## src/rtl/ultrasound_sweep_collector_pkg.sv

```systemverilog
// Shared constants and types for the ultrasound sweep collector and its neighbours
// (min-finder consumes NUM_POS distances, servo PWM block uses the angle table).
package ultrasound_sweep_collector_pkg;

    localparam int NUM_POS = 5;
    localparam int DIST_W  = 8;

    typedef logic [DIST_W-1:0]               dist_t;
    typedef logic [NUM_POS-1:0][DIST_W-1:0]  dist_vec_t;

    localparam dist_t TIMEOUT_VALUE = 8'hFF;

    typedef enum logic [2:0] {
        ST_IDLE  = 3'd0,
        ST_MOVE  = 3'd1,
        ST_REQ   = 3'd2,
        ST_WAIT  = 3'd3,
        ST_STORE = 3'd4,
        ST_DONE  = 3'd5
    } state_t;

    // Servo angle in degrees for a 1-based position; 0 (park) and anything else map to 0.
    function automatic logic [7:0] servo_angle(input logic [2:0] idx);
        case (idx)
            3'd1:    return 8'd15;
            3'd2:    return 8'd30;
            3'd3:    return 8'd45;
            3'd4:    return 8'd60;
            3'd5:    return 8'd75;
            default: return 8'd0;
        endcase
    endfunction

endpackage

```

## src/rtl/ultrasound_sweep_collector_if.sv

```systemverilog
// Sweep collector bus: start/busy from the controller, ranging handshake, and the
// five distances plus valid strobe toward the min-finder.
interface ultrasound_sweep_collector_if;
    import ultrasound_sweep_collector_pkg::*;

    logic               start;
    logic [2:0]         servo_index;
    logic               meas_req;
    logic               meas_valid;
    dist_t              meas_dist;
    dist_t              dist1;
    dist_t              dist2;
    dist_t              dist3;
    dist_t              dist4;
    dist_t              dist5;
    logic               sweep_valid;
    logic               busy;
    logic [NUM_POS-1:0] timeout_flags;

    modport master (
        input  start, meas_valid, meas_dist,
        output servo_index, meas_req, dist1, dist2, dist3, dist4, dist5,
               sweep_valid, busy, timeout_flags
    );

    modport slave (
        output start, meas_valid, meas_dist,
        input  servo_index, meas_req, dist1, dist2, dist3, dist4, dist5,
               sweep_valid, busy, timeout_flags
    );

endinterface

```

## src/rtl/ultrasound_sweep_collector_cycle_timer.sv

```systemverilog
// Loadable down-counter shared by the settle and measurement-timeout waits;
// terminal is high while the count reads 1, i.e. on the last cycle of a wait.
module ultrasound_sweep_collector_cycle_timer #(
    parameter int CNT_W = 8
) (
    input  logic             clock,
    input  logic             reset_n,
    input  logic             load,
    input  logic [CNT_W-1:0] load_value,
    input  logic             dec,
    output logic             terminal
);

    logic [CNT_W-1:0] count;

    // Holding at zero keeps an idle timer from wrapping into a false terminal.
    always_ff @(posedge clock or negedge reset_n) begin
        if (!reset_n)
            count <= '0;
        else if (load)
            count <= load_value;
        else if (dec && count != '0)
            count <= count - 1'b1;
    end

    assign terminal = (count == CNT_W'(1));

endmodule

```

## src/rtl/ultrasound_sweep_collector.sv

```systemverilog
// Steps the ranging servo through five positions, takes one measurement per position
// and publishes all five distances together with a one-cycle sweep_valid strobe.
module ultrasound_sweep_collector
    import ultrasound_sweep_collector_pkg::*;
#(
    parameter int SETTLE_CYCLES  = 1350000,
    parameter int TIMEOUT_CYCLES = 2700000
) (
    input logic                          clock,
    input logic                          reset_n,
    ultrasound_sweep_collector_if.master bus
);

    localparam int MAX_CYC = (SETTLE_CYCLES > TIMEOUT_CYCLES) ? SETTLE_CYCLES : TIMEOUT_CYCLES;
    localparam int CNT_W   = $clog2(MAX_CYC + 1);
    localparam logic [CNT_W-1:0] SETTLE_LD  = CNT_W'(SETTLE_CYCLES);
    localparam logic [CNT_W-1:0] TIMEOUT_LD = CNT_W'(TIMEOUT_CYCLES);

    state_t             state, state_nxt;
    logic [2:0]         pos;
    logic               last_pos;
    logic [2:0]         servo_q;
    logic               sweep_valid_q;
    dist_vec_t          shadow, dist_q;
    logic [NUM_POS-1:0] tflag, tflag_q;

    logic               meas_req, busy;
    logic               tmr_load, tmr_dec, tmr_term;
    logic [CNT_W-1:0]   tmr_value;

    assign last_pos = (pos == 3'(NUM_POS));

    ultrasound_sweep_collector_cycle_timer #(.CNT_W(CNT_W)) u_timer (
        .clock      (clock),
        .reset_n    (reset_n),
        .load       (tmr_load),
        .load_value (tmr_value),
        .dec        (tmr_dec),
        .terminal   (tmr_term)
    );

    always_ff @(posedge clock or negedge reset_n) begin
        if (!reset_n)
            state <= ST_IDLE;
        else
            state <= state_nxt;
    end

    // A reply in the same cycle as the timeout still counts as a real measurement.
    always_comb begin
        state_nxt = state;
        case (state)
            ST_IDLE:  if (bus.start) state_nxt = ST_MOVE;
            ST_MOVE:  if (tmr_term) state_nxt = ST_REQ;
            ST_REQ:   state_nxt = ST_WAIT;
            ST_WAIT:  if (bus.meas_valid || tmr_term) state_nxt = ST_STORE;
            ST_STORE: state_nxt = last_pos ? ST_DONE : ST_MOVE;
            ST_DONE:  state_nxt = ST_IDLE;
            default:  state_nxt = ST_IDLE;
        endcase
    end

    always_comb begin
        meas_req  = 1'b0;
        busy      = 1'b1;
        tmr_load  = 1'b0;
        tmr_value = SETTLE_LD;
        tmr_dec   = 1'b0;
        case (state)
            ST_IDLE: begin
                busy     = 1'b0;
                tmr_load = bus.start;
            end
            ST_MOVE: tmr_dec = 1'b1;
            ST_REQ: begin
                meas_req  = 1'b1;
                tmr_load  = 1'b1;
                tmr_value = TIMEOUT_LD;
            end
            ST_WAIT:  tmr_dec = 1'b1;
            ST_STORE: tmr_load = !last_pos;
            default: ;
        endcase
    end

    // Results land in shadow registers so a partial sweep never touches dist_q.
    always_ff @(posedge clock or negedge reset_n) begin
        if (!reset_n) begin
            pos           <= '0;
            servo_q       <= '0;
            sweep_valid_q <= 1'b0;
            shadow        <= '0;
            tflag         <= '0;
            dist_q        <= '0;
            tflag_q       <= '0;
        end else begin
            sweep_valid_q <= 1'b0;
            case (state)
                ST_IDLE: begin
                    if (bus.start) begin
                        pos     <= 3'd1;
                        servo_q <= 3'd1;
                    end
                end
                ST_WAIT: begin
                    for (int i = 0; i < NUM_POS; i++) begin
                        if (pos == 3'(i + 1)) begin
                            if (bus.meas_valid) begin
                                shadow[i] <= bus.meas_dist;
                                tflag[i]  <= 1'b0;
                            end else if (tmr_term) begin
                                shadow[i] <= TIMEOUT_VALUE;
                                tflag[i]  <= 1'b1;
                            end
                        end
                    end
                end
                ST_STORE: begin
                    if (!last_pos) begin
                        pos     <= pos + 3'd1;
                        servo_q <= pos + 3'd1;
                    end
                end
                ST_DONE: begin
                    dist_q        <= shadow;
                    tflag_q       <= tflag;
                    sweep_valid_q <= 1'b1;
                    servo_q       <= '0;
                end
                default: ;
            endcase
        end
    end

    assign bus.servo_index   = servo_q;
    assign bus.meas_req      = meas_req;
    assign bus.busy          = busy;
    assign bus.sweep_valid   = sweep_valid_q;
    assign bus.timeout_flags = tflag_q;
    assign bus.dist1         = dist_q[0];
    assign bus.dist2         = dist_q[1];
    assign bus.dist3         = dist_q[2];
    assign bus.dist4         = dist_q[3];
    assign bus.dist5         = dist_q[4];

endmodule

```

## src/flat_wrapper.sv

```systemverilog
// flat-port wrapper written by rule: the top's interface ports become plain ports
module ultrasound_sweep_collector_flat import ultrasound_sweep_collector_pkg::*;
#(
    parameter int SETTLE_CYCLES  = 1350000,
    parameter int TIMEOUT_CYCLES = 2700000
)
  (clock, reset_n, bus_start, bus_meas_valid, bus_meas_dist, bus_servo_index, bus_meas_req, bus_dist1, bus_dist2, bus_dist3, bus_dist4, bus_dist5, bus_sweep_valid, bus_busy, bus_timeout_flags);
  ultrasound_sweep_collector_if bus_i ();
  input logic clock;
  input logic reset_n;
  input wire logic [$bits(bus_i.start)-1:0] bus_start;
  input wire logic [$bits(bus_i.meas_valid)-1:0] bus_meas_valid;
  input wire logic [$bits(bus_i.meas_dist)-1:0] bus_meas_dist;
  output wire logic [$bits(bus_i.servo_index)-1:0] bus_servo_index;
  output wire logic [$bits(bus_i.meas_req)-1:0] bus_meas_req;
  output wire logic [$bits(bus_i.dist1)-1:0] bus_dist1;
  output wire logic [$bits(bus_i.dist2)-1:0] bus_dist2;
  output wire logic [$bits(bus_i.dist3)-1:0] bus_dist3;
  output wire logic [$bits(bus_i.dist4)-1:0] bus_dist4;
  output wire logic [$bits(bus_i.dist5)-1:0] bus_dist5;
  output wire logic [$bits(bus_i.sweep_valid)-1:0] bus_sweep_valid;
  output wire logic [$bits(bus_i.busy)-1:0] bus_busy;
  output wire logic [$bits(bus_i.timeout_flags)-1:0] bus_timeout_flags;
  assign bus_i.start = bus_start;
  assign bus_i.meas_valid = bus_meas_valid;
  assign bus_i.meas_dist = bus_meas_dist;
  assign bus_servo_index = bus_i.servo_index;
  assign bus_meas_req = bus_i.meas_req;
  assign bus_dist1 = bus_i.dist1;
  assign bus_dist2 = bus_i.dist2;
  assign bus_dist3 = bus_i.dist3;
  assign bus_dist4 = bus_i.dist4;
  assign bus_dist5 = bus_i.dist5;
  assign bus_sweep_valid = bus_i.sweep_valid;
  assign bus_busy = bus_i.busy;
  assign bus_timeout_flags = bus_i.timeout_flags;
  ultrasound_sweep_collector #(.SETTLE_CYCLES(SETTLE_CYCLES), .TIMEOUT_CYCLES(TIMEOUT_CYCLES)) u_core (.clock(clock), .reset_n(reset_n), .bus(bus_i));
endmodule
```

## config.mk

```make
export PLATFORM = ihp-sg13g2
export DESIGN_NAME = ultrasound_sweep_collector_flat
export DESIGN_NICKNAME = d
export VERILOG_FILES = /design/src/rtl/ultrasound_sweep_collector_pkg.sv /design/src/rtl/ultrasound_sweep_collector_if.sv /design/src/rtl/ultrasound_sweep_collector_cycle_timer.sv /design/src/rtl/ultrasound_sweep_collector.sv /design/src/flat_wrapper.sv
export SDC_FILE = /design/constraint.sdc
export NUM_CORES = 1
export LEC_CHECK = 0
export ABC_AREA = 1
export BUFFER_PORTS_ARGS = -buffer_cell sg13g2_buf_2
export CAP_MARGIN = 10
export CORE_MARGIN = 17
export CORE_UTILIZATION = 45
export CTS_CLUSTER_DIAMETER = 40
export CTS_CLUSTER_SIZE = 6
export DETAILED_ROUTE_END_ITERATION = 16
export PLACE_DENSITY = 0.63
export SETUP_SLACK_MARGIN = 0.1
export SYNTH_ARGS = -nofsm -noshare
export SYNTH_HDL_FRONTEND = slang
export SYNTH_SLANG_ARGS = --single-unit
export TNS_END_PERCENT = 100
```

## constraint.sdc

```tcl
create_clock -name clock -period 1.51 [get_ports clock]
set_input_delay 0.302 -clock clock [delete_from_list [all_inputs] [get_ports clock]]
set_output_delay 0.302 -clock clock [all_outputs]
set_load 0.01 [all_outputs]
```

**Yosys cells after proc, flatten, opt, wreduce, memory -nomap -nowiden**

Cells that the tools add are included.

- Logic and storage cells: 76
- Register bits after elaboration: 122
- Bits of input ports: 12
- Output and inout bits: 51

- Equality and inequality tests: 15
- Reduce and logical (&&, ||, !) cells: 18
- Muxes and demuxes: 20
- Add/sub/neg operators: 2

Operators with widths:

| cell | count |
|---|---|
| 22-bit 2-to-1 mux | 3 |
| 3-bit AND reduction | 8 |
| 22-bit by 1-bit equality test with 1-bit output (second input constant) | 1 |
| 22-bit nonzero test | 1 |
| 22-bit by 1-bit subtractor with 22-bit output (second input constant) | 1 |
| 8-bit 2-to-1 mux | 2 |
| 3-bit 2-to-1 mux | 5 |
| 3-bit case mux with 5 select lines | 1 |
| 3-bit by 2-bit equality test with 1-bit output (second input constant) | 4 |
| 3-bit equality test (second input constant) | 4 |
| 3-bit case mux with 3 select lines | 1 |
| 3-bit by 1-bit equality test with 1-bit output (second input constant) | 2 |
| 1-bit 2-to-1 mux | 6 |
| 3-bit case mux with 2 select lines | 1 |
| 2-bit nonzero test | 3 |
| 2-bit by 1-bit != test with 1-bit output (second input constant) | 2 |
| 2-bit != test (second input constant) | 2 |
| 3-bit by 1-bit adder with 3-bit output (second input constant) | 1 |
| 3-bit zero test | 1 |
| 1-bit case mux with 3 select lines | 1 |
| 3-bit nonzero test | 1 |
| 2-bit OR reduction | 1 |
| 1-bit logical AND | 1 |
| 1-bit zero test | 1 |
| 1-bit logical OR | 1 |

**Logic depth before layout (Yosys ltp)**

Gate-level depths: netlist of the first run.

- Depth in word-level cells: 6
- Depth in mapped cells: 13
- Mapped depth without buffers: 11

**By module**

A second synthesis of the first run with hierarchy kept.

- Cells, all modules: 561
- Area total of the unflattened synthesis: 10,026.3 µm²

Modules (own cells, without submodules):

| module | area an instance (µm²) | cells each | seq. area each (µm²) | times used |
|---|---|---|---|---|
| ultrasound_sweep_collector | 7,420.9 | 355 | 4,898.9 | 1 |
| ultrasound_sweep_collector_cycle_timer | 2,605.4 | 206 | 1,077.8 | 1 |

**Worst setup path after synthesis of the first run**

OpenSTA, ideal clock, no wires.

- Path type: flip-flop to flip-flop
- From: register u_core.u_timer.count[0]
- To: register u_core.u_timer.count[9]
- Cell stages (with the launch flop): 14
- Clock period less this slack: 1.315 ns
- Setup slack: 0.195 ns
- Data arrival time: 1.193 ns
- Buffers on the path: 3
- Data required time: 1.388 ns
- Setup time: 0.122 ns
- Cells stage by stage: dfrbpq_1 nor2_2 nand3_1 buf_2 nor2b_2 buf_4 nand2_2 nor2_2 nand3_1 nand2_2 nand2_2 buf_4 o21ai_1 nand2_1

- Longest elaborated chain between the ends: 3
- Elaborated cells on any way between the ends: 6
- Those cells by class: add/sub (1); mux (2); reduce/logical (3)

Ends and longest elaborated chain:

| what | line | source |
|---|---|---|
| start: declaration | ultrasound_sweep_collector_cycle_timer.sv:14 | `logic [CNT_W-1:0] count;` |
| start signal: assignment | ultrasound_sweep_collector_cycle_timer.sv:21 | `count <= load_value;` |
| start signal: assignment | ultrasound_sweep_collector_cycle_timer.sv:23 | `count <= count - 1'b1;` |
| 22-bit by 1-bit subtractor with 22-bit output or 22-bit nonzero test (tied branches) | ultrasound_sweep_collector_cycle_timer.sv:23, ultrasound_sweep_collector_cycle_timer.sv:22 |  |
| 22-bit 2-to-1 mux or 1-bit logical AND (tied branches) | ultrasound_sweep_collector_cycle_timer.sv:22 | `else if (dec && count != '0)` |
| 22-bit 2-to-1 mux or 2-bit nonzero test (tied branches) | n/a |  |

Several ways; a longest one is shown, not always the timed one. The select of a mux whose other input is x is not followed.
A chain may end at the register's enable or synchronous reset.

**Final worst setup path of the first run**

- From: register u_core.u_timer.count[0]
- To: register u_core.u_timer.count[20]

Same word-level chain as after synthesis.

==> summary.txt, run 1 <==
Route
  – Vias per std cell: roughly 5.7
  – Final wirelength: about 19 mm
  – Wirelength per Cell: roughly 24 um
  – Drc violations: 0
  – Total number of vias: about 4600
  – Post-DRT Antenna Nets: 0
  – DR pass1 iterations: 4
  – Iter 0 DRT Violations: 231

Synth
  – Avg Synthesized Cell Area: 16.51 um^2
  – Top cell type's share of synthesized area: 0.6073
  – Yosys cell types: 23
  – Post-synth top area cell: dfrbpq_1
  – Synth top area cells: dfrbpq_1 (61%), a21oi_1 (8.7%), nor2_1 (7.4%), nand2_1 (4.5%), inv_1 (4.5%)
  – #FFs+latches synth: 122
  – Seq/Total Area, Yosys: 0.6073
  – Synthesized netlist net count: just over 600
  – Synthesized area: 0.009841 mm^2
  – Gate Count Post-Synth: 596
  – YS warnings: 1

Min path
  – Hold WC Path Type: primary input to flop

Global routing
  – Initial antenna violation count: 0
  – Grt ovf: 0
  – First-pass GRT wire length: 29.36 mm
  – Largest net degree at the start of global routing: 17
  – Number of global-route vias before repair: approximately 4600
  – GRT Total Usage: 0.07701

CTS
  – Longest Clk Path Bufs: 3
  – Clock Latency Late Sink: 0.37 ns
  – Clk sink count: approximately 120
  – TritonCTS buffer count: 49
  – CTS tree: done
  – CTS H-tree lvls: 5
  – Worst-path clk slew: 0.02 ns
  – CTS root buf: buf_8

Floorplanning
  – Number of I/O pins: 63
  – Tap Cells: 0
  – Core Area: between 0.02 and 0.025 mm^2
  – Starting Density: 0.4649
  – Die footprint: 0.03308 mm^2
  – FP Rows: 38
  – Die Wd: 181.9 um
  – Die height: 181.9 um

Timing
  – Final Hold Viols: 0
  – WHS: roughly 0.17 ns
  – Max-fanout violation count: 1
  – RSZ-0062 raised after global routing: yes
  – Worst rel slew slack: 0.8685
  – Fin Clk Skew: 0.009610 ns
  – Fmax: 700.5 MHz
  – Final max-slew violation count: 0
  – Final setup violation count: 0
  – Post-layout min period: 1.427 ns
  – Worst-margin pin slew: 0.3298 ns
  – Final period utilization: 0.9453

Run status
  – Violated checks: max-fanout violations
  – Outcome: finished with violations

Final layout
  – Share of post-route cells with drive strength above 1: 0.2378
  – # diodes: 0
  – Final core occ: 0.6085
  – Layout overhead on the synthesized area: 30.88%
  – # nets final: 807

Setup path
  – CP Capture Type: flop
  – WS Path Type: flop to flop
  – CP arrival: 1.66 ns
  – Max Fanout on Critical Path: 4
  – Setup crit start kind: flop
  – Worst path required time: 1.75 ns

Power
  – VDD IR max: about 0.014 V
  – Pwr Density: 1039 mW/mm^2
  – Lkg Pwr: 0.6172 uW

Place
  – Hpwl dp: 13.52 mm
  – RePlAce Congestion: 0.4918
  – Port buffer count: just over 60

Run
  – Max Cap Viol: 0
[worst max-delay path, cell delays in order, from the launching register on]
cell and delay [ns]:
dfrbpq_2 0.19, buf_8 0.07, nor2_2 0.06, nand3_1 0.13
nor2b_2 0.09, nand2_2 0.07, nor2_2 0.07, nand3_1 0.12
buf_1 0.11, nand2_2 0.05, nand2_2 0.06, buf_8 0.09
buf_8 0.08, o21ai_1 0.04, nand2_1 0.07
[layout by cell type, fill, tap and decap left out, drive strengths merged]
master / instances
o21ai: 34
nor4: 1
nand4: 2
nand2b: 13
inv: 88
nand3: 27
mux2: 5
xor2: 1
a21oi: 94
dfrbpq: 122
buf: 226
nor2b: 3
xnor2: 6
nor3: 9
nand2: 64
nor2: 104
[cell families (layout without fill, tap and decap cells)]
kind of cell | Yosys count | after routing | synth area share
and+or+nand+nor | 223 | 223 | 0.1785
AOI/OAI and AO/OA | 128 | 128 | 0.1180
DFF | 122 | 122 | 0.6073
buffers and inverters | 111 | 314 | 0.07670
xor gates and xnor gates | 7 | 7 | 0.01032
muxes | 5 | 5 | 0.009218
[stage by stage]
| stage | TNS, ns | total power [uW] | setup WS (ns) | area (um^2) | cells |
|---|---|---|---|---|---|
| 2_1_floorplan | 0 | 7521 | 0.1947 | 9841 | 596 |
| 3_3_place_gp | 0 | 8545 | 0.05847 | 10820 | 717 |
| 3_5_place_dp | 0 | 8621 | 0.01292 | 10820 | 717 |
| 4_1_cts | 0 | 13110 | 0.09315 | 12450 | 780 |
| 5_1_grt | -0.003158 | 14000 | -0.003040 | 12880 | 799 |
| 6_report | 0 | 13380 | 0.08254 | 12880 | 799 |
[area by class of cell]
class	instances	area, um^2
multi-input combinational	363	3206
clock inverter	6	32.66
clock buffer	49	1504
timing repair buffer	177	1700
sequential	122	5980
inverter	82	457.2
fill	1090	8286
[sequential cells by signal, summed over array words and instances, names as in the netlist, 8 cells and up]
register,flops
u_core.bus.dist1,8
u_core.bus.dist5,8
u_core.bus.dist4,8
u_core.shadow,40
u_core.bus.dist3,8
u_core.u_timer.count,22
u_core.bus.dist2,8
[synthesized netlist by cell type, drive strengths merged]
| master | number |
|---|---|
| a21oi | 94 |
| buf | 29 |
| dfrbpq | 122 |
| inv | 82 |
| mux2 | 5 |
| nand2 | 64 |
| nand2b | 13 |
| nand3 | 27 |
| nand4 | 2 |
| nor2 | 104 |
| nor2b | 3 |
| nor3 | 9 |
| nor4 | 1 |
| o21ai | 34 |
| xnor2 | 6 |
| xor2 | 1 |
[routing by layer]
layer / track usage / vias to the layer above / wire (um)
Metal1: - / 2418 / -
Metal2: 0.1939 / 2038 / 10580
Metal3: 0.1222 / 95 / 8106
Metal4: 0 / 5 / 388
Metal5: 0 / - / 24
[worst paths after layout]
kind	start	cells after the start	to	slack (ns)
max	u_core.u_timer.count[0]	14	u_core.u_timer.count[20]	0.08
min	bus_start	3	u_core.state[0]	0.17
max reg2reg	u_core.u_timer.count[0]	14	u_core.u_timer.count[20]	0.08
min reg2reg	u_core.shadow[16]	2	u_core.bus.dist3[0]	0.29
max in group asynchronous	reset_n	4	u_core.shadow[1]	0.86
min in group asynchronous	reset_n	1	u_core.bus.dist5[3]	0.21
[where the power goes]
part / switching (uW) / internal (uW) / total [uW]
registers: 363 / 5680 / 6040
clock network: 1240 / 3140 / 4390
logic: 1630 / 1320 / 2950
[what timing repair did]
action / CTS / global route
gates resized for setup: 10 / 51
hold buffers: 0 / 0
pin swaps: 2 / 15
endpoints found under the setup margin: 59 / 74
setup buffers: 8 / 19
hold endpoints to repair: 0 / 0
(Power assumes the default switching activity.)
==> inputs of run 2 (changes only) <==
--- a/config.mk
+++ b/config.mk
@@ -9,11 +9,11 @@
 export BUFFER_PORTS_ARGS = -buffer_cell sg13g2_buf_2
 export CAP_MARGIN = 10
 export CORE_MARGIN = 17
-export CORE_UTILIZATION = 45
+export CORE_UTILIZATION = 55
 export CTS_CLUSTER_DIAMETER = 40
 export CTS_CLUSTER_SIZE = 6
 export DETAILED_ROUTE_END_ITERATION = 16
-export PLACE_DENSITY = 0.63
+export PLACE_DENSITY = 0.75
 export SETUP_SLACK_MARGIN = 0.1
 export SYNTH_ARGS = -nofsm -noshare
 export SYNTH_HDL_FRONTEND = slang
==> run 2 against run 1 <==
Compared with the run above:
- the flow still finishes with violations (max-fanout violations)
- largest cell class unchanged
- sequential power is essentially flat
- largest power group unchanged
- critical path depth shrank 2
- non-clock buffer count shrank 5
- flip-flop and latch count is the same
- sequential share of layout area grew 3.2 points
- highest routed layer is now Metal4
- register-to-register slack gained 0.02 ns
- combinational power shrank 2%
==> summary.txt, run 2 (synthesized netlist as in run 1, its figures left out) <==
Run status
  – Outcome: finished with violations
  – Violated checks: max-fanout violations

Timing
  – Fmax: around 710 MHz
  – Post-layout min period: 1.404 ns
  – Worst-margin pin slew: about 0.30 ns
  – Max-fanout violation count: 1
  – RSZ-0062 raised after global routing: no
  – Setup TNS: 0 ns
  – Fin Clk Skew: 0.008544 ns
  – Final worst slack: approximately 0.11 ns
  – Final Hold Viols: 0
  – Final setup violation count: 0
  – Final max-slew violation count: 0
  – Final period utilization: 0.9296
  – Worst rel slew slack: 0.8810

Setup path
  – CP arrival: 1.71 ns
  – Max Fanout on Critical Path: 6
  – Worst path required time: 1.82 ns
  – Crit-path cells: nor2_2 > nand3_1 > nor2b_2 > nand2_2 > nor2_2 > nand3_1 > nand2_2 > nand2_2 > buf_4 > buf_4 > nand2b_1 > o21ai_1
  – CP Capture Type: flop
  – CP max-delay cell: dfrbpq_2
  – Setup crit start kind: flop
  – CP peak stage delay: ~0.20 ns
  – Most frequent CP cell: nand2_2
  – WS Path Type: flop to flop

Floorplanning
  – Number of I/O pins: 63
  – Die footprint: 0.02815 mm^2
  – Tap Cells: 0
  – Die height: 167.8 um
  – FP Rows: 34
  – Die Wd: 167.8 um
  – Core Area: 0.01715 mm^2
  – Starting Density: 0.5738

Route
  – Iter 0 DRT Violations: 234
  – Post-DRT Antenna Nets: 0
  – Total number of vias: 4641
  – Drc violations: 0
  – DR pass1 iterations: 5
  – Wirelength per Cell: 23.64 um
  – Final wirelength: 18.77 mm
  – Vias per std cell: 5.845

CTS
  – TritonCTS buffer count: 49
  – Longest Clk Path Bufs: 3
  – CTS tree: done
  – Clock Latency Late Sink: 0.43 ns
  – Clk sink count: 122
  – Worst-path clk slew: 0.04 ns
  – CTS H-tree lvls: 5
  – Hold Buf Count CTS: 0
  – CTS root buf: buf_4

Global routing
  – Number of global-route vias before repair: 4629
  – Initial antenna violation count: 0
  – Largest net degree at the start of global routing: 17
  – First-pass GRT wire length: 29.07 mm
  – GRT Total Usage: 0.08930
  – Grt ovf: 0

Final layout
  – Top reg by flops: u_core.shadow
  – Largest registers: u_core.shadow: 40 flops, u_core.u_timer.count: 22 flops
  – Final core occ: 0.7037
  – Layout overhead on the synthesized area: 22.62%
  – Fin cells: 794
  – Share of post-route cells with drive strength above 1: 0.2229
  – Commonest non-fill, non-tap cells in the layout: dfrbpq_1 (117), a21oi_1 (94), nor2_1 (90)
  – # diodes: 0
  – Most common cell after layout, fill and taps aside: dfrbpq_1
  – # nets final: 802
  – Largest register FFs: 40
  – Final Cell Area: 0.01207 mm^2

Power
  – Lkg Pwr: 0.4004 uW
  – VDD IR max: 0.009664 V
  – Pwr Density: 952.2 mW/mm^2

Place
  – Post-DP Area: 0.01076 mm^2
  – Hpwl dp: about 13 mm
  – Placed cells: 714
  – Setup Slack @ Placement: 0.01440 ns
  – Port buffer count: 62
  – RePlAce Congestion: 0.4961

Min path
  – Hold WC Path Type: primary input to flop

Run
  – Max Cap Viol: 0
## run 2: cell count changes in the layout (fill, tap and decap cells not counted), moves of 3 or more
cell,previous run,this run
buf_2,83,76
buf_4,11,45
dfrbpq_1,120,117
buf_8,42,20
buf_1,73,80
buf_16,17,0
dfrbpq_2,2,5
## run 2: final timing paths
check | start | end | slack, ns | cells past startpoint
max | u_core.u_timer.count[1] | u_core.u_timer.count[16] | 0.11 | 12
min | bus_start | u_core.state[0] | 0.1 | 3
max reg2reg | u_core.u_timer.count[1] | u_core.u_timer.count[16] | 0.11 | 12
min reg2reg | u_core.shadow[15] | u_core.shadow[15] | 0.29 | 2
max in group asynchronous | reset_n | u_core.u_timer.count[8] | 0.95 | 3
min in group asynchronous | reset_n | u_core.shadow[37] | 0.23 | 2
## run 2: through the flow
step           power (uW)  hold slack (ns)
6_report            11490          0.09916
5_1_grt             12090          0.07295
4_1_cts             11150          0.08364
3_5_place_dp         8607           0.2843
3_3_place_gp         8485           0.2782
2_1_floorplan        7521           0.2676
## run 2: area by class of cell
cell class / count / area (um^2)
Sequential cell: 122 / 5986
Clock buffer: 49 / 856.4
Multi-Input combinational cell: 363 / 3190
Inverter: 82 / 464.5
Timing Repair Buffer: 172 / 1539
Fill cell: 775 / 5082
Clock inverter: 6 / 32.66
## run 2: per-layer routing
metal   wire length [um]  track usage  vias to the layer above
Metal3              7960       0.1350                      137
Metal2             10110       0.2300                     2111
Metal4               704     0.003866                        0
Metal5                 0            0                        -
Metal1                 -            -                     2393
## run 2: worst max-delay path, delay by kind of cell, from the launching register on
| family | cells | cell delay, ns |
|---|---|---|
| buffers and inverters | 2 | 0.20 |
| and+or+nand+nor | 9 | 0.83 |
| DFF | 1 | 0.20 |
| AOI/OAI and AO/OA | 1 | 0.06 |
## run 2: where the power goes
part / switching (uW) / internal [uW]
Combinational: 1630 / 1270
Clock: 960 / 1580
Sequential: 368 / 5670
Total: 2960 / 8530
## run 2: repair_timing
item	CTS	global route
pin swaps	1	7
gates resized for setup	4	49
setup buffers	5	20
setup endpoints to repair	45	72
==> inputs of run 3 (changes only) <==
--- a/config.mk
+++ b/config.mk
@@ -6,14 +6,14 @@
 export NUM_CORES = 1
 export LEC_CHECK = 0
 export ABC_AREA = 1
-export BUFFER_PORTS_ARGS = -buffer_cell sg13g2_buf_2
 export CAP_MARGIN = 10
 export CORE_MARGIN = 17
 export CORE_UTILIZATION = 55
 export CTS_CLUSTER_DIAMETER = 40
 export CTS_CLUSTER_SIZE = 6
 export DETAILED_ROUTE_END_ITERATION = 16
-export PLACE_DENSITY = 0.75
+export DONT_BUFFER_PORTS = 1
+export PLACE_DENSITY = 0.71
 export SETUP_SLACK_MARGIN = 0.1
 export SYNTH_ARGS = -nofsm -noshare
 export SYNTH_HDL_FRONTEND = slang
==> run 3 against run 2 <==
Compared with the run above:
- setup slack improved by 0.047 ns
- register-to-register slack improved by 0.05 ns
- largest cell class unchanged
- combinational power fell by 23%
- the flow finishes with violations (negative hold slack, max-fanout violations)
- clock skew rose by 0.0026 ns
- via count fell by 9.8%
- hold slack got worse by 0.11 ns
- non-clock buffer count fell by 91
==> summary.txt, run 3 (synthesized netlist as in run 1, its figures left out) <==
Run status
  – Outcome: finished with violations
  – Violated checks: negative hold slack, max-fanout violations

Place
  – Placed cells: between 600 and 700
  – RePlAce Congestion: 0.5073
  – Hpwl dp: 11.83 mm
  – Setup Slack @ Placement: 0.03229 ns
  – Port buffer count: 0

Final layout
  – Top reg by flops: u_core.shadow
  – Share of post-route cells with drive strength above 1: 0.1508
  – Largest register FFs: 40
  – Commonest non-fill, non-tap cells in the layout: dfrbpq_1 (116), nor2_1 (95), a21oi_1 (94)
  – Largest registers: u_core.shadow: 40 flops, u_core.u_timer.count: 22 flops
  – # nets final: 711
  – Fin cells: ~700
  – # diodes: 0
  – Layout overhead on the synthesized area: 14.79%
  – Most common cell after layout, fill and taps aside: dfrbpq_1

Floorplanning
  – FP Rows: 34
  – Starting Density: 0.5738
  – Tap Cells: 0
  – Die Wd: between 150 and 200 um
  – Core Area: 0.01715 mm^2
  – Number of I/O pins: 63
  – Die height: 167.8 um
  – Die footprint: between 0.02 and 0.03 mm^2

Setup path
  – CP peak stage delay: ~0.21 ns
  – Setup crit start kind: flop
  – Reg2reg start: u_core.u_timer.count[2]
  – CP delay by family, top: simple AND/OR/NAND/NOR gates
  – Buf/Inv on CP: 2
  – CP max-delay cell: dfrbpq_2
  – Crit-path cells: nor2_1 > nand3_1 > nor2b_2 > nand2_2 > nor2_2 > nand3_1 > nand2_2 > nand2_2 > buf_8 > buf_8 > o21ai_1
  – Worst path required time: between 1.5 and 2 ns
  – CP arrival: 1.64 ns
  – CP Capture Type: flop
  – Crit path from: u_core.u_timer.count[2]
  – RR Endpoint: u_core.u_timer.count[2]
  – Worst reg-to-reg path cell count: 11
  – WS Path Type: flop to flop
  – CP Depth: 11
  – Setup crit end: u_core.u_timer.count[2]
  – Max Fanout on Critical Path: 7
  – Most frequent CP cell: nand2_2
  – R2R Setup Slk: 0.15 ns

Global routing
  – Grt ovf: 0
  – Initial antenna violation count: 0
  – Largest net degree at the start of global routing: 123
  – GRT Total Usage: 0.08384
  – GR Util Metal3: 0.1335
  – GR Util Metal2: 0.2107
  – Most crowded layer after global routing: Metal2
  – Number of global-route vias before repair: 4168
  – GR Layer Usage Metal4: 0
  – First-pass GRT wire length: around 27 mm

Timing
  – Final setup violation count: 0
  – Fin Clk Skew: 0.01113 ns
  – Setup TNS: 0 ns
  – Post-layout min period: 1.357 ns
  – Worst rel slew slack: 0.8858
  – Final max-slew violation count: 0
  – WHS: -0.01064 ns
  – Final worst slack: 0.1533 ns
  – Fmax: 737.1 MHz
  – Final Hold Viols: 17
  – Final period utilization: 0.8985
  – RSZ-0062 raised after global routing: yes
  – Worst-margin pin slew: 0.2864 ns
  – Max-fanout violation count: 1

Route
  – DR pass1 iterations: 4
  – Total number of vias: 4187
  – Vias per std cell: 5.956
  – Post-DRT Antenna Nets: 0
  – Wirelength per Cell: 24.59 um
  – Final wirelength: 17.29 mm
  – Iter 0 DRT Violations: 270
  – Drc violations: 0

Min path
  – Hold WC Path Type: primary input to async pin

CTS
  – CTS H-tree lvls: 5
  – Clock Latency Late Sink: 0.42 ns
  – Longest Clk Path Bufs: 3
  – Worst-path clk slew: 0.04 ns
  – CTS tree: done
  – TritonCTS buffer count: 49
  – CTS root buf: buf_4
  – Clk sink count: 122

Run
  – Max Cap Viol: 0

Power
  – Final Power: 10990 uW
  – VDD IR max: ~0.012 V
  – Pwr Density: 972.5 mW/mm^2
  – Lkg Pwr: 0.4421 uW
run 3: changes by cell type in the layout (fill, tap and decap cells not counted), sizes merged:
cell,change
buf,-92
dlygate4sd3,+1
run 3: per-stage QoR:
step / util / hold WS [ns] / cell area (um^2)
after global placement: 0.5868 / 0.2832 / 10060
after detailed placement: 0.5868 / 0.2874 / 10060
after CTS: 0.6439 / 0.02758 / 11040
final: 0.6587 / -0.01064 / 11300
after global routing: 0.6587 / 0.001711 / 11300
after floorplan: - / 0.2676 / 9841
run 3: report_power, final:
| group | internal, uW | switching (uW) |
|---|---|---|
| combinational | 954 | 1280 |
| clock | 1580 | 933 |
| sequential | 5680 | 556 |
run 3: worst min path at each step:
stage                startpoint                end  slack (ns)
2_1_floorplan   u_core.tflag[0]    u_core.tflag[0]        0.27
3_3_place_gp   u_core.shadow[8]   u_core.shadow[8]        0.28
3_5_place_dp    u_core.tflag[4]    u_core.tflag[4]        0.29
4_1_cts               bus_start    u_core.state[0]        0.03
5_1_grt                 reset_n  u_core.shadow[28]       0.002
6_report                reset_n    u_core.state[1]       -0.01
run 3: layer usage:
metal   vias up  part of all wire  wire, um
Metal5        -                 0         0
Metal4        0             0.028       485
Metal1     2213                 -         -
Metal2     1878              0.53      9111
Metal3       96              0.44      7691
run 3: repair_timing:
item / CTS / global route
gates resized for setup: 6 / 33
hold buffers: 1 / 0
endpoints found under the hold margin: 5 / 0
pin swaps: 2 / 9
setup endpoints to repair: 32 / 75
setup buffers: 5 / 14
run 3: area by class of cell:
class	count	area [um^2]
fillers	810	5853
flip-flops and latches	122	5988
repair buffers	81	782.0
clock buffers	49	856.4
multi-input cells	363	3179
inverters	82	459.0
clock inverters	6	32.66
